===== config.mk =====
export PLATFORM = asap7
export DESIGN_NAME = mod_147_hb_timers
export DESIGN_NICKNAME = d
export VERILOG_FILES = /design/src/rtl/mod_147_hb_timers_pkg.sv /design/src/rtl/mod_147_hb_timers_hb_timer_core.sv /design/src/rtl/mod_147_hb_timers.sv
export SDC_FILE = /design/constraint.sdc
export NUM_CORES = 1
export LEC_CHECK = 0
export BUFFER_PORTS_ARGS = -buffer_cell BUFx2_ASAP7_75t_R
export CORE_AREA = 3 3 13.6 19.1
export CORNER = BC
export CTS_BUF_LIST = BUFx4_ASAP7_75t_R BUFx8_ASAP7_75t_R BUFx16f_ASAP7_75t_R
export DETAILED_ROUTE_END_ITERATION = 16
export DIE_AREA = 0 0 16.6 22.1
export PLACE_DENSITY = 0.58
export SYNTH_ARGS = -nofsm -noshare
export SYNTH_HDL_FRONTEND = slang
export SYNTH_SLANG_ARGS = --single-unit

===== constraint.sdc =====
# times in ps, capacitances in fF
create_clock -name clk -period 340 [get_ports clk]
set_input_delay 34 -clock clk [delete_from_list [all_inputs] [get_ports clk]]
set_output_delay 34 -clock clk [all_outputs]
set_load 2 [all_outputs]

===== src/rtl/mod_147_hb_timers_pkg.sv =====
// ============================================================================
// mod_147_hb_timers_pkg
// Shared timer state encoding, default durations and heartbeat commands.
// Revision: 1.0
// ============================================================================
`default_nettype none

package mod_147_hb_timers_pkg;

  typedef enum logic [1:0] {
    TMR_IDLE    = 2'b00,
    TMR_RUNNING = 2'b01,
    TMR_EXPIRED = 2'b10
  } tmr_state_e;

  localparam int unsigned C_CNT_W_DEF                = 24;
  localparam int unsigned C_HB_TIMER_CYCLES_DEF      = 10000000;
  localparam int unsigned C_HB_SEND_TIMER_CYCLES_DEF = 2500;

  typedef enum logic [1:0] {
    NONE      = 2'b00,
    BEACON    = 2'b01,
    COMMIT    = 2'b10,
    HEARTBEAT = 2'b11
  } hb_cmd_e;

endpackage

`default_nettype wire


===== src/rtl/mod_147_hb_timers_hb_timer_core.sv =====
// ============================================================================
// hb_timer_core
// One restartable down-counting timer with 802.3 done semantics.
// Revision: 1.0
// ============================================================================
`default_nettype none

module hb_timer_core
  import mod_147_hb_timers_pkg::*;
#(
  parameter int unsigned CNT_W    = C_CNT_W_DEF,
  parameter int unsigned DURATION = C_HB_SEND_TIMER_CYCLES_DEF
) (
  input  logic clk,
  input  logic reset,
  input  logic clear,
  input  logic start,
  output logic done,
  output logic running
);

  localparam logic [CNT_W-1:0] C_RELOAD = CNT_W'(DURATION - 1);

  tmr_state_e       state_q, state_d;
  logic [CNT_W-1:0] cnt_q, cnt_d;

  always_ff @(posedge clk or posedge reset) begin
    if (reset) begin
      state_q <= TMR_IDLE;
      cnt_q   <= '0;
    end else begin
      state_q <= state_d;
      cnt_q   <= cnt_d;
    end
  end

  // Clear beats start; start beats a same-cycle natural expiry.
  always_comb begin
    state_d = state_q;
    cnt_d   = cnt_q;
    if (clear) begin
      state_d = TMR_IDLE;
      cnt_d   = '0;
    end else if (start) begin
      state_d = TMR_RUNNING;
      cnt_d   = C_RELOAD;
    end else begin
      case (state_q)
        TMR_RUNNING: begin
          if (cnt_q == '0) begin
            state_d = TMR_EXPIRED;
          end else begin
            cnt_d = cnt_q - 1'b1;
          end
        end
        TMR_EXPIRED: state_d = TMR_EXPIRED;
        default:     state_d = TMR_IDLE;
      endcase
    end
  end

  // Masking with start keeps a same-cycle starter from seeing a stale done.
  assign done    = (state_q == TMR_EXPIRED) && !start;
  assign running = (state_q == TMR_RUNNING);

endmodule

`default_nettype wire


===== src/rtl/mod_147_hb_timers.sv =====
// ============================================================================
// mod_147_hb_timers
// hb_timer and hb_send_timer for the 802.3cg heartbeat state machine.
// Revision: 1.0
// ============================================================================
`default_nettype none

module mod_147_hb_timers
  import mod_147_hb_timers_pkg::*;
#(
  parameter int unsigned CNT_W                = C_CNT_W_DEF,
  parameter int unsigned HB_TIMER_CYCLES      = C_HB_TIMER_CYCLES_DEF,
  parameter int unsigned HB_SEND_TIMER_CYCLES = C_HB_SEND_TIMER_CYCLES_DEF
) (
  input  logic clk,
  input  logic reset,
  input  logic timers_clear,
  input  logic start_hb_timer,
  input  logic start_hb_send_timer,
  output logic hb_timer_done,
  output logic hb_send_timer_done,
  output logic hb_timer_running,
  output logic hb_send_timer_running
);

  localparam longint unsigned C_CNT_MAX = (64'd1 << CNT_W) - 64'd1;

  if ((HB_TIMER_CYCLES == 0) || (64'(HB_TIMER_CYCLES) > C_CNT_MAX)) begin : g_bad_hb_timer
    $error("HB_TIMER_CYCLES out of range 1..2^CNT_W-1");
  end

  if ((HB_SEND_TIMER_CYCLES == 0) || (64'(HB_SEND_TIMER_CYCLES) > C_CNT_MAX)) begin : g_bad_hb_send_timer
    $error("HB_SEND_TIMER_CYCLES out of range 1..2^CNT_W-1");
  end

  hb_timer_core #(
    .CNT_W    (CNT_W),
    .DURATION (HB_TIMER_CYCLES)
  ) u_hb_timer (
    .clk     (clk),
    .reset   (reset),
    .clear   (timers_clear),
    .start   (start_hb_timer),
    .done    (hb_timer_done),
    .running (hb_timer_running)
  );

  hb_timer_core #(
    .CNT_W    (CNT_W),
    .DURATION (HB_SEND_TIMER_CYCLES)
  ) u_hb_send_timer (
    .clk     (clk),
    .reset   (reset),
    .clear   (timers_clear),
    .start   (start_hb_send_timer),
    .done    (hb_send_timer_done),
    .running (hb_send_timer_running)
  );

endmodule

`default_nettype wire


==> results of run 1 <==
[power groups by stage]
| stage | Sequential (mW) | Combinational, mW | Clock [mW] |
|---|---|---|---|
| 6_report | 0.183 | 0.144 | 0.113 |
| 5_1_grt | 0.184 | 0.151 | 0.124 |
| 4_1_cts | 0.183 | 0.144 | 0.117 |
| 3_5_place_dp | 0.187 | 0.143 | 0 |
| 3_3_place_gp | 0.187 | 0.142 | 0 |
| 2_1_floorplan | 0.181 | 0.138 | 0 |
[routing by layer]
metal	GRT usage	vias to the layer above	routed length [um]
M7	0	-	0
M6	0	0	0
M5	0.00678	0	14
M4	0.00880	9	55
M3	0.0762	122	555
M2	0.0632	1956	355
M1	-	1268	-
[how the worst max path moves through the flow]
stage | from | to | slack, ps | cells past startpoint
global placement | u_hb_timer.cnt_q[0]$_DFFE_PP0P_ | u_hb_timer.cnt_q[0]$_DFFE_PP0P_ | 89 | 6
detailed placement | u_hb_timer.cnt_q[0]$_DFFE_PP0P_ | u_hb_timer.cnt_q[12]$_DFFE_PP0P_ | 86 | 6
finish | u_hb_timer.cnt_q[0]$_DFFE_PP0P_ | u_hb_timer.cnt_q[12]$_DFFE_PP0P_ | 82 | 6
global route | u_hb_timer.cnt_q[0]$_DFFE_PP0P_ | u_hb_timer.cnt_q[12]$_DFFE_PP0P_ | 75 | 6
floorplan | u_hb_send_timer.cnt_q[0]$_DFFE_PP0P_ | u_hb_send_timer.cnt_q[8]$_DFFE_PP0P_ | 121 | 5
CTS | u_hb_timer.cnt_q[0]$_DFFE_PP0P_ | u_hb_timer.cnt_q[12]$_DFFE_PP0P_ | 85 | 6
[Yosys cell counts, drive strengths merged (5+ instances only)]
library cell and number:
OR3 10, NAND2 18, BUF 19, NOR2 13
AND2 22, DFFASRHQN 52, NAND3 7, OR2 11
OAI21 10, XNOR2 14, OA21 14, AOI211 8
AND4 17, AND5 11, AND3 33, AOI21 16
AO21 11, AO221 5, INV 25
[area by class of cell]
type                            count  area, um2
Clock inverter                      2      0.146
Multi-Input combinational cell    242       27.0
Tie cell                           52       2.27
Clock buffer                        5      0.510
Sequential cell                    52       19.7
Timing Repair Buffer                9      0.671
Tap cell                          116       3.38
Fill cell                         766        110
Inverter                           25       1.17
[stage by stage]
step / cells / util
after floorplan: 390 / -
after global placement: 496 / 0.329
after detailed placement: 496 / 0.329
after CTS: 503 / 0.333
after global routing: 503 / 0.333
final: 503 / 0.333
[sequential cells by signal (all words and copies together), names as in the netlist]
signal                   flops
u_hb_send_timer.state_q      2
u_hb_send_timer.cnt_q       24
u_hb_timer.cnt_q            24
u_hb_timer.state_q           2
[kinds of logic (layout without fill, tap and decap cells)]
kind of cell              count (synthesis)  in the layout
and+or+nand+nor                         147            147
DFF                                      52             52
buffers and inverters                    44             41
AOI/OAI and AO/OA                        81             81
other                                     1             52
xor gates and xnor gates                 14             14
[worst register-to-register path: stages (launching register included)]
cell and delay (ps):
DFFASRHQNx1 63, AND5x2 40, AND3x2 31, AO31x2 37, AO21x1 47, INVx6 12
AO32x1 25
==> impl_metrics.ini, run 1 <==
[run_status]
status = finished, final reports clean

[pwr]
p_leak_nw = 25.4
power_switching_share = 0.409
p_sw_mw = 0.180
internal_power_mw = 0.260
ir_drop_uv = 2010
comb_power_share = 0.327
seq_power_share = 0.415
cellPowerDensity_mw_per_mm2 = 8020
power_mw = 0.440
clockPowerShare = 0.257

[synthesis]
synth_adder_area_share = 0
synth-simple-area-share = 0.292
yosysWarnings = 1
async_reset_ff_frac = 1.00
synth-compound-area-share = 0.207
synth_xor_area_frac = 0.0453
synth_area_leader_cell = DFFASRHQNx1
ys_seq_elements = 52
synth_area_leaders = DFFASRHQNx1 40%, AND3x1 5.7%, XNOR2x2 4.5%
netlist_instances = 339
synth.distinct_cells = 36
synth.top_cell.area_share = 0.398
syn_avg_cell_area_um2 = 0.146
syn_area_um2 = 49.5
ys_seq_area_frac = 0.398
synth_comb_area_leader = simple AND/OR/NAND/NOR gates
synth_flop_cell = DFFASRHQNx1

[timing]
tightest_slew_ps = 122
holdWs_ps = 17.3
setup_violations = 0
hold_viol_final = 0
min_period_over_period = 0.758
fin_skew_ps = 3.55
fmax_mhz = 3880
layout_min_cycle_time_ps = 258
rsz0062_at_grt = no
max_slew_margin = 0.617
fin_tns_setup_ps = 0
finalWorstSetupSlack_ps = 82.3
final_max_slew_viol_count = 0

[route]
dr.pass1.iters = 4
vias = 3355
drt_wl_total_um = 980
wire_per_inst_um = 1.95
drtIter0Drc = 89
via_per_inst = 6.67
route.detailed.drc = 0
antenna_left = 0

[worst_setup_path]
cp_top_family = compound AO/OA/AOI/OAI gates
cp-end-kind = flop
start_kind = flop
critPathMaxStageDelay_ps = 63
critical_path_buf_inv_count = 1
crit_slowest_cell = DFFASRHQNx1
path_max_fanout = 16
crit_chain = AND5x2 -> AND3x2 -> AO31x2 -> AO21x1 -> INVx6 -> AO32x1
r2r-end = u_hb_timer.cnt_q[12]$_DFFE_PP0P_
cp_data_required_time_ps = 382
arrival_ps = 300
crit_type = reg2reg
rr_startpoint = u_hb_timer.cnt_q[0]$_DFFE_PP0P_
r2r_setup_slack_ps = 82
reg2reg_depth = 6

[floorplanning]
num_rows = 58
dieArea_um2 = 367
die_width_um = 16.6
design.portCount = 9
core_area_um2 = 165
start_util = 0.300
die_h_um = 22.1

[clocking]
cts_sinks = 52
cts_buffers = 5
cts_tree = done
cts_setup_buffers = 0
root_buffer = BUFx4
cts_resized = 0
ctsHoldBuffers = 0
htree_levels = 2
clk_latency_ps = 45
clkTransAtPathRegs_ps = 21
cts.path.max_buffers = 2

[placement]
port_buffers = 8
place_area_um2 = 54.2
dp_hpwl_um = 713
place_ws_ps = 86.3
gp_congestion = 0.512

[layout]
layout_common_cells = 52 x DFFASRHQNx1, 52 x TIEHIx1, 32 x AND3x1
layout-drive-gt1-share = 0.245
antennaDiodeCount = 0
area_growth_pct = 10.7
final_area_um2 = 54.8
layout.nets = 392

[worst_hold_path]
hold_class = in2reg
hold_depth = 2
worstHoldStart = timers_clear
hold_end = u_hb_timer.cnt_q[23]$_DFFE_PP0P_

[global_routing]
grt_max_degree = 53
grt.total_usage = 0.0325
grt_pass1_wl_um = 1600
first_global_vias = 3196
globalRouteOverflowTotal = 0

[job]
cap_violations = 0
Power figures use the tool's default switching activity.
==> run 2, diff against run 1 <==
- clock period: 340 -> 240 ps (I/O delays scaled with it)
==> run 2 against run 1 <==
  * Routed wire length decreased by 0.20%
  * Non-clock buffer count increased by 21
  * Highest routed layer unchanged
  * Combinational power increased by 55%
  * Design area increased by 4.1%
  * Critical path depth unchanged
  * Global-route usage about the same
  * Count of clock-buffer cells in the layout unchanged
==> impl_metrics.ini, run 2 (same netlist as run 1, synthesis figures left out) <==
[worst_setup_path]
r2r-end = u_hb_timer.cnt_q[13]$_DFFE_PP0P_
reg2reg_depth = 6
rr_startpoint = u_hb_timer.cnt_q[3]$_DFFE_PP0P_
r2r_setup_slack_ps = 13
cp-end-kind = flop
crit_type = reg2reg
crit_slowest_cell = DFFASRHQNx1
path_max_fanout = 10
cp_data_required_time_ps = 274
start_kind = flop
critPathMaxStageDelay_ps = 52
crit_chain = AND5x2 -> AND3x2 -> AO31x2 -> BUFx3 -> OR5x1 -> AND3x1
arrival_ps = 261

[timing]
layout_min_cycle_time_ps = 227
max_slew_margin = 0.692
fin_tns_setup_ps = 0
fin_skew_ps = 4.44
rsz0062_at_grt = no
hold_viol_final = 0
min_period_over_period = 0.947
tightest_slew_ps = 98.6
setup_violations = 0
fmax_mhz = 4400
final_max_slew_viol_count = 0

[placement]
gp_congestion = 0.498
place_inst = 516
dp_hpwl_um = 730
place_area_um2 = 56.0
port_buffers = 8

[layout]
final_area_um2 = 57.1
antennaDiodeCount = 0
layout.nets = 413
area_growth_pct = 15.3
fin_cells = 525
layout-drive-gt1-share = 0.286
reg_top3 = u_hb_send_timer.cnt_q (24), u_hb_timer.cnt_q (24)
fin_util = 0.346
layout_common_cells = 52 x DFFASRHQNx1, 52 x TIEHIx1, 32 x AND3x1

[route]
wl_m4_um = 56
via_per_inst = 6.69
wl_m2_um = 341
drtIter0Drc = 56
dr.pass1.iters = 2
antenna_left = 0
vias = 3513
wire_per_inst_um = 1.86
wl_m3_um = 566
drt_wl_total_um = 978
route.detailed.drc = 0

[clocking]
cts_tree = done
htree_levels = 2
cts_setup_buffers = 0
clk_latency_ps = 47
clkTransAtPathRegs_ps = 24
cts.path.max_buffers = 2
cts_buffers = 5
cts_sinks = 52
root_buffer = BUFx4

[global_routing]
globalRouteOverflowTotal = 0
gr-usage-m3 = 0.0769
first_global_vias = 3211
busiest_layer = M3
grt.total_usage = 0.0320
grt_pass1_wl_um = 1580
grt_max_degree = 39
grt_util_m4 = 0.00807
use_m2 = 0.0607

[worst_hold_path]
hold_end = u_hb_timer.cnt_q[23]$_DFFE_PP0P_
worstHoldStart = timers_clear
hold_class = in2reg
hold_depth = 2

[pwr]
p_leak_nw = 27.9
cellPowerDensity_mw_per_mm2 = 11600
ir_drop_uv = 3690

[floorplanning]
design.portCount = 9
die_width_um = 16.6
start_util = 0.300
core_area_um2 = 165
num_rows = 58
die_h_um = 22.1
dieArea_um2 = 367

[run_status]
status = finished, final reports clean

[job]
cap_violations = 0
## run 2: changes by cell type in the layout (fill, tap and decap cells not counted), sizes merged
cell / change
BUF: +21
CKINVDC: +1
## run 2: cell type report
type	instances	area [um2]
Timing Repair Buffer	30	2.55
Tap cell	116	3.38
Clock inverter	3	0.539
Inverter	25	1.17
Sequential cell	52	19.7
Fill cell	800	108
Tie cell	52	2.27
Clock buffer	5	0.510
Multi-Input combinational cell	242	27.0
## run 2: repair_timing
item | in CTS | in global routing
hold buffers | 1 | 0
endpoints found under the hold margin | 14 | 0
endpoints found under the setup margin | 0 | 0
resized for setup | 0 | 0
## run 2: metrics by stage
step,hold slack (ps),setup slack [ps],power (mW)
4_1_cts,3.88,15.8,0.668
3_3_place_gp,36.9,21.1,0.481
6_report,5.46,12.6,0.662
3_5_place_dp,38.0,19.0,0.481
5_1_grt,4.76,8.37,0.688
2_1_floorplan,35.6,21.3,0.452
## run 2: worst max-delay path by stage
stage,start,to,cells past startpoint
2_1_floorplan,u_hb_send_timer.cnt_q[0]$_DFFE_PP0P_,u_hb_send_timer.cnt_q[8]$_DFFE_PP0P_,5
3_3_place_gp,u_hb_timer.cnt_q[4]$_DFFE_PP0P_,u_hb_timer.cnt_q[9]$_DFFE_PP0P_,5
3_5_place_dp,u_hb_timer.cnt_q[3]$_DFFE_PP0P_,u_hb_timer.cnt_q[13]$_DFFE_PP0P_,6
4_1_cts,u_hb_send_timer.cnt_q[2]$_DFFE_PP0P_,u_hb_send_timer.cnt_q[8]$_DFFE_PP0P_,5
5_1_grt,u_hb_timer.cnt_q[3]$_DFFE_PP0P_,u_hb_timer.cnt_q[13]$_DFFE_PP0P_,6
6_report,u_hb_timer.cnt_q[3]$_DFFE_PP0P_,u_hb_timer.cnt_q[13]$_DFFE_PP0P_,6
## run 2: routing by layer
metal	share of wire	vias up
M7	0	-
M6	0	0
M5	0.013	0
M4	0.057	11
M3	0.58	129
M2	0.35	2062
M1	-	1311
## run 2: worst max-delay path: cells and delay by family (launching register included)
kind / cells / cell delay, ps
simple gates: 4 / 106
buf+inv: 1 / 22
flops: 1 / 52
compound gates: 1 / 30
## run 2: power by group
group	internal, mW	total [mW]	switching [mW]
clock	0.0623	0.186	0.123
sequential	0.229	0.253	0.0236
combinational	0.0958	0.223	0.127
total	0.387	0.662	0.274
==> run 3, diff against run 2 <==
- clock period: 240 -> 215 ps (I/O delays scaled with it)
==> run 3 against run 2 <==
  * Largest cell class unchanged
  * Power up 18%
  * Final cell count up 5.5%
  * Non-clock buffer count up 29
==> impl_metrics.ini, run 3 (same netlist as run 1, synthesis figures left out) <==
[worst_setup_path]
crit_type = reg2reg
path_max_fanout = 9
cp-end-kind = flop
crit_chain = AND4x1 -> AND3x1 -> AOI21x1 -> BUFx6f -> AO21x1 -> AOI21x1
critical_path_buf_inv_count = 1
arrival_ps = 240
critPathMaxStageDelay_ps = 48
cpMostUsedCell = AOI21x1
cp_top_family = simple AND/OR/NAND/NOR gates
cp_data_required_time_ps = 246
start_kind = flop
startpoint = u_hb_send_timer.cnt_q[19]$_DFFE_PP0P_
crit_slowest_cell = DFFASRHQNx1
rr_startpoint = u_hb_send_timer.cnt_q[19]$_DFFE_PP0P_

[route]
wire_per_inst_um = 1.83
route.detailed.drc = 0
drt_wl_total_um = 1020
dr.pass1.iters = 4
drtIter0Drc = 74
antenna_left = 0
via_per_inst = 6.40
vias = 3543

[floorplanning]
die_h_um = 22.1
num_rows = 58
design.portCount = 9
core_area_um2 = 165
die_width_um = 16.6
dieArea_um2 = 367
start_util = 0.300

[timing]
fmax_mhz = 4780
fin_skew_ps = 3.66
layout_min_cycle_time_ps = 209
setup_violations = 0
min_period_over_period = 0.973
hold_viol_final = 0
holdWs_ps = 3.07
rsz0062_at_grt = no
tightest_slew_ps = 115
final_max_slew_viol_count = 0
max_slew_margin = 0.640
fin_tns_setup_ps = 0

[pwr]
internal_power_mw = 0.487
cellPowerDensity_mw_per_mm2 = 13000
ir_drop_uv = 3410
power_switching_share = 0.376
clockPowerShare = 0.279
p_leak_nw = 31.4
seq_power_share = 0.356
comb_power_share = 0.365
p_sw_mw = 0.293

[job]
cap_violations = 0

[worst_hold_path]
worstHoldStart = start_hb_timer
hold_class = in2reg

[placement]
place_inst = 544
dp_hpwl_um = 769
port_buffers = 8
gp_congestion = 0.499

[layout]
layout-drive-gt1-share = 0.338
n_fill_cell = 799
antennaDiodeCount = 0
reg_top3 = u_hb_send_timer.cnt_q (24), u_hb_timer.cnt_q (24)
fin_cells = 554
layout.nets = 442
area_growth_pct = 20.8
layout_common_cells = 52 x DFFASRHQNx1, 52 x TIEHIx1, 48 x BUFx3

[clocking]
cts_sinks = 52
htree_levels = 2
ctsHoldBuffers = 0
cts.path.max_buffers = 2
cts_buffers = 5
cts_tree = done
clkTransAtPathRegs_ps = 23
clk_latency_ps = 45
root_buffer = BUFx4

[global_routing]
grt_max_degree = 53
first_global_vias = 3375
grt_pass1_wl_um = 1630
globalRouteOverflowTotal = 0
grt.total_usage = 0.0331

[run_status]
status = finished, final reports clean
==> run 3: changes by cell type in the layout (fill, tap and decap cells not counted), sizes merged <==
cell,previous run,this run
BUF,35,66
CKINVDC,1,0
INV,27,26
==> run 3: power groups by stage <==
stage                     sequential (mW)  combinational, mW  clock [mW]
after floorplan                     0.286              0.219           0
after global placement              0.286              0.278           0
after detailed placement            0.286              0.279           0
after CTS                           0.278              0.283       0.224
after global routing                0.279              0.297       0.232
final                               0.277              0.285       0.218
==> run 3: worst paths after layout <==
| path | endpoint | slack, ps | depth (start not counted) |
|---|---|---|---|
| setup / recovery | u_hb_send_timer.cnt_q[4]$_DFFE_PP0P_ | 6 | 6 |
| hold / removal | u_hb_timer.cnt_q[0]$_DFFE_PP0P_ | 3 | 3 |
| setup reg to reg | u_hb_send_timer.cnt_q[4]$_DFFE_PP0P_ | 6 | 6 |
| hold reg to reg | u_hb_send_timer.cnt_q[23]$_DFFE_PP0P_ | 38 | 1 |
| max in group asynchronous | u_hb_timer.cnt_q[20]$_DFFE_PP0P_ | 180 | 3 |
| min in group asynchronous | u_hb_timer.cnt_q[12]$_DFFE_PP0P_ | 8 | 3 |
==> run 3: layout make-up <==
type                    instances  area [um2]  share of cell area
clock buffers                   7       0.860              0.0144
clock inverters                 1      0.0729             0.00122
inverters                      25        1.17              0.0195
multi-input cells             242        27.2               0.454
flip-flops and latches         52        19.7               0.329
well taps                     116        3.38              0.0565
tie cells                      52        2.27              0.0380
repair buffers                 59        5.22              0.0872
==> run 3: layer usage <==
metal  up-vias  track usage  share of wire  wire length [um]
M2        2036       0.0613           0.34               348
M5           0      0.00646         0.0099                10
M3         130       0.0814           0.59               601
M7           -            0              0                 0
M1        1369            -              -                 -
M6           0            0              0                 0
M4           8      0.00797          0.053                54
==> run 3: stage by stage <==
step / util / worst slack (ps) / area [um2] / power [mW]
finish: 0.363 / 5.88 / 59.9 / 0.780
global route: 0.363 / 1.03 / 59.9 / 0.808
CTS: 0.361 / 3.87 / 59.6 / 0.784
detailed placement: 0.355 / 2.55 / 58.6 / 0.565
global placement: 0.355 / 3.02 / 58.6 / 0.564
floorplan: - / -0.485 / 51.8 / 0.505
==> run 3: what timing repair did <==
| action | CTS | global route |
|---|---|---|
| resized for setup | 0 | 2 |
| endpoints found under the setup margin | 1 | 4 |
| setup buffers | 1 | 1 |
| pin swaps | 0 | 1 |
==> run 3: worst register-to-register path: cells and delay by family (launching register included) <==
family | cells | stage delay (ps)
AO/OA/AOI/OAI | 3 | 53
buffers and inverters | 1 | 25
flip-flops | 1 | 48
AND/OR/NAND/NOR | 2 | 69
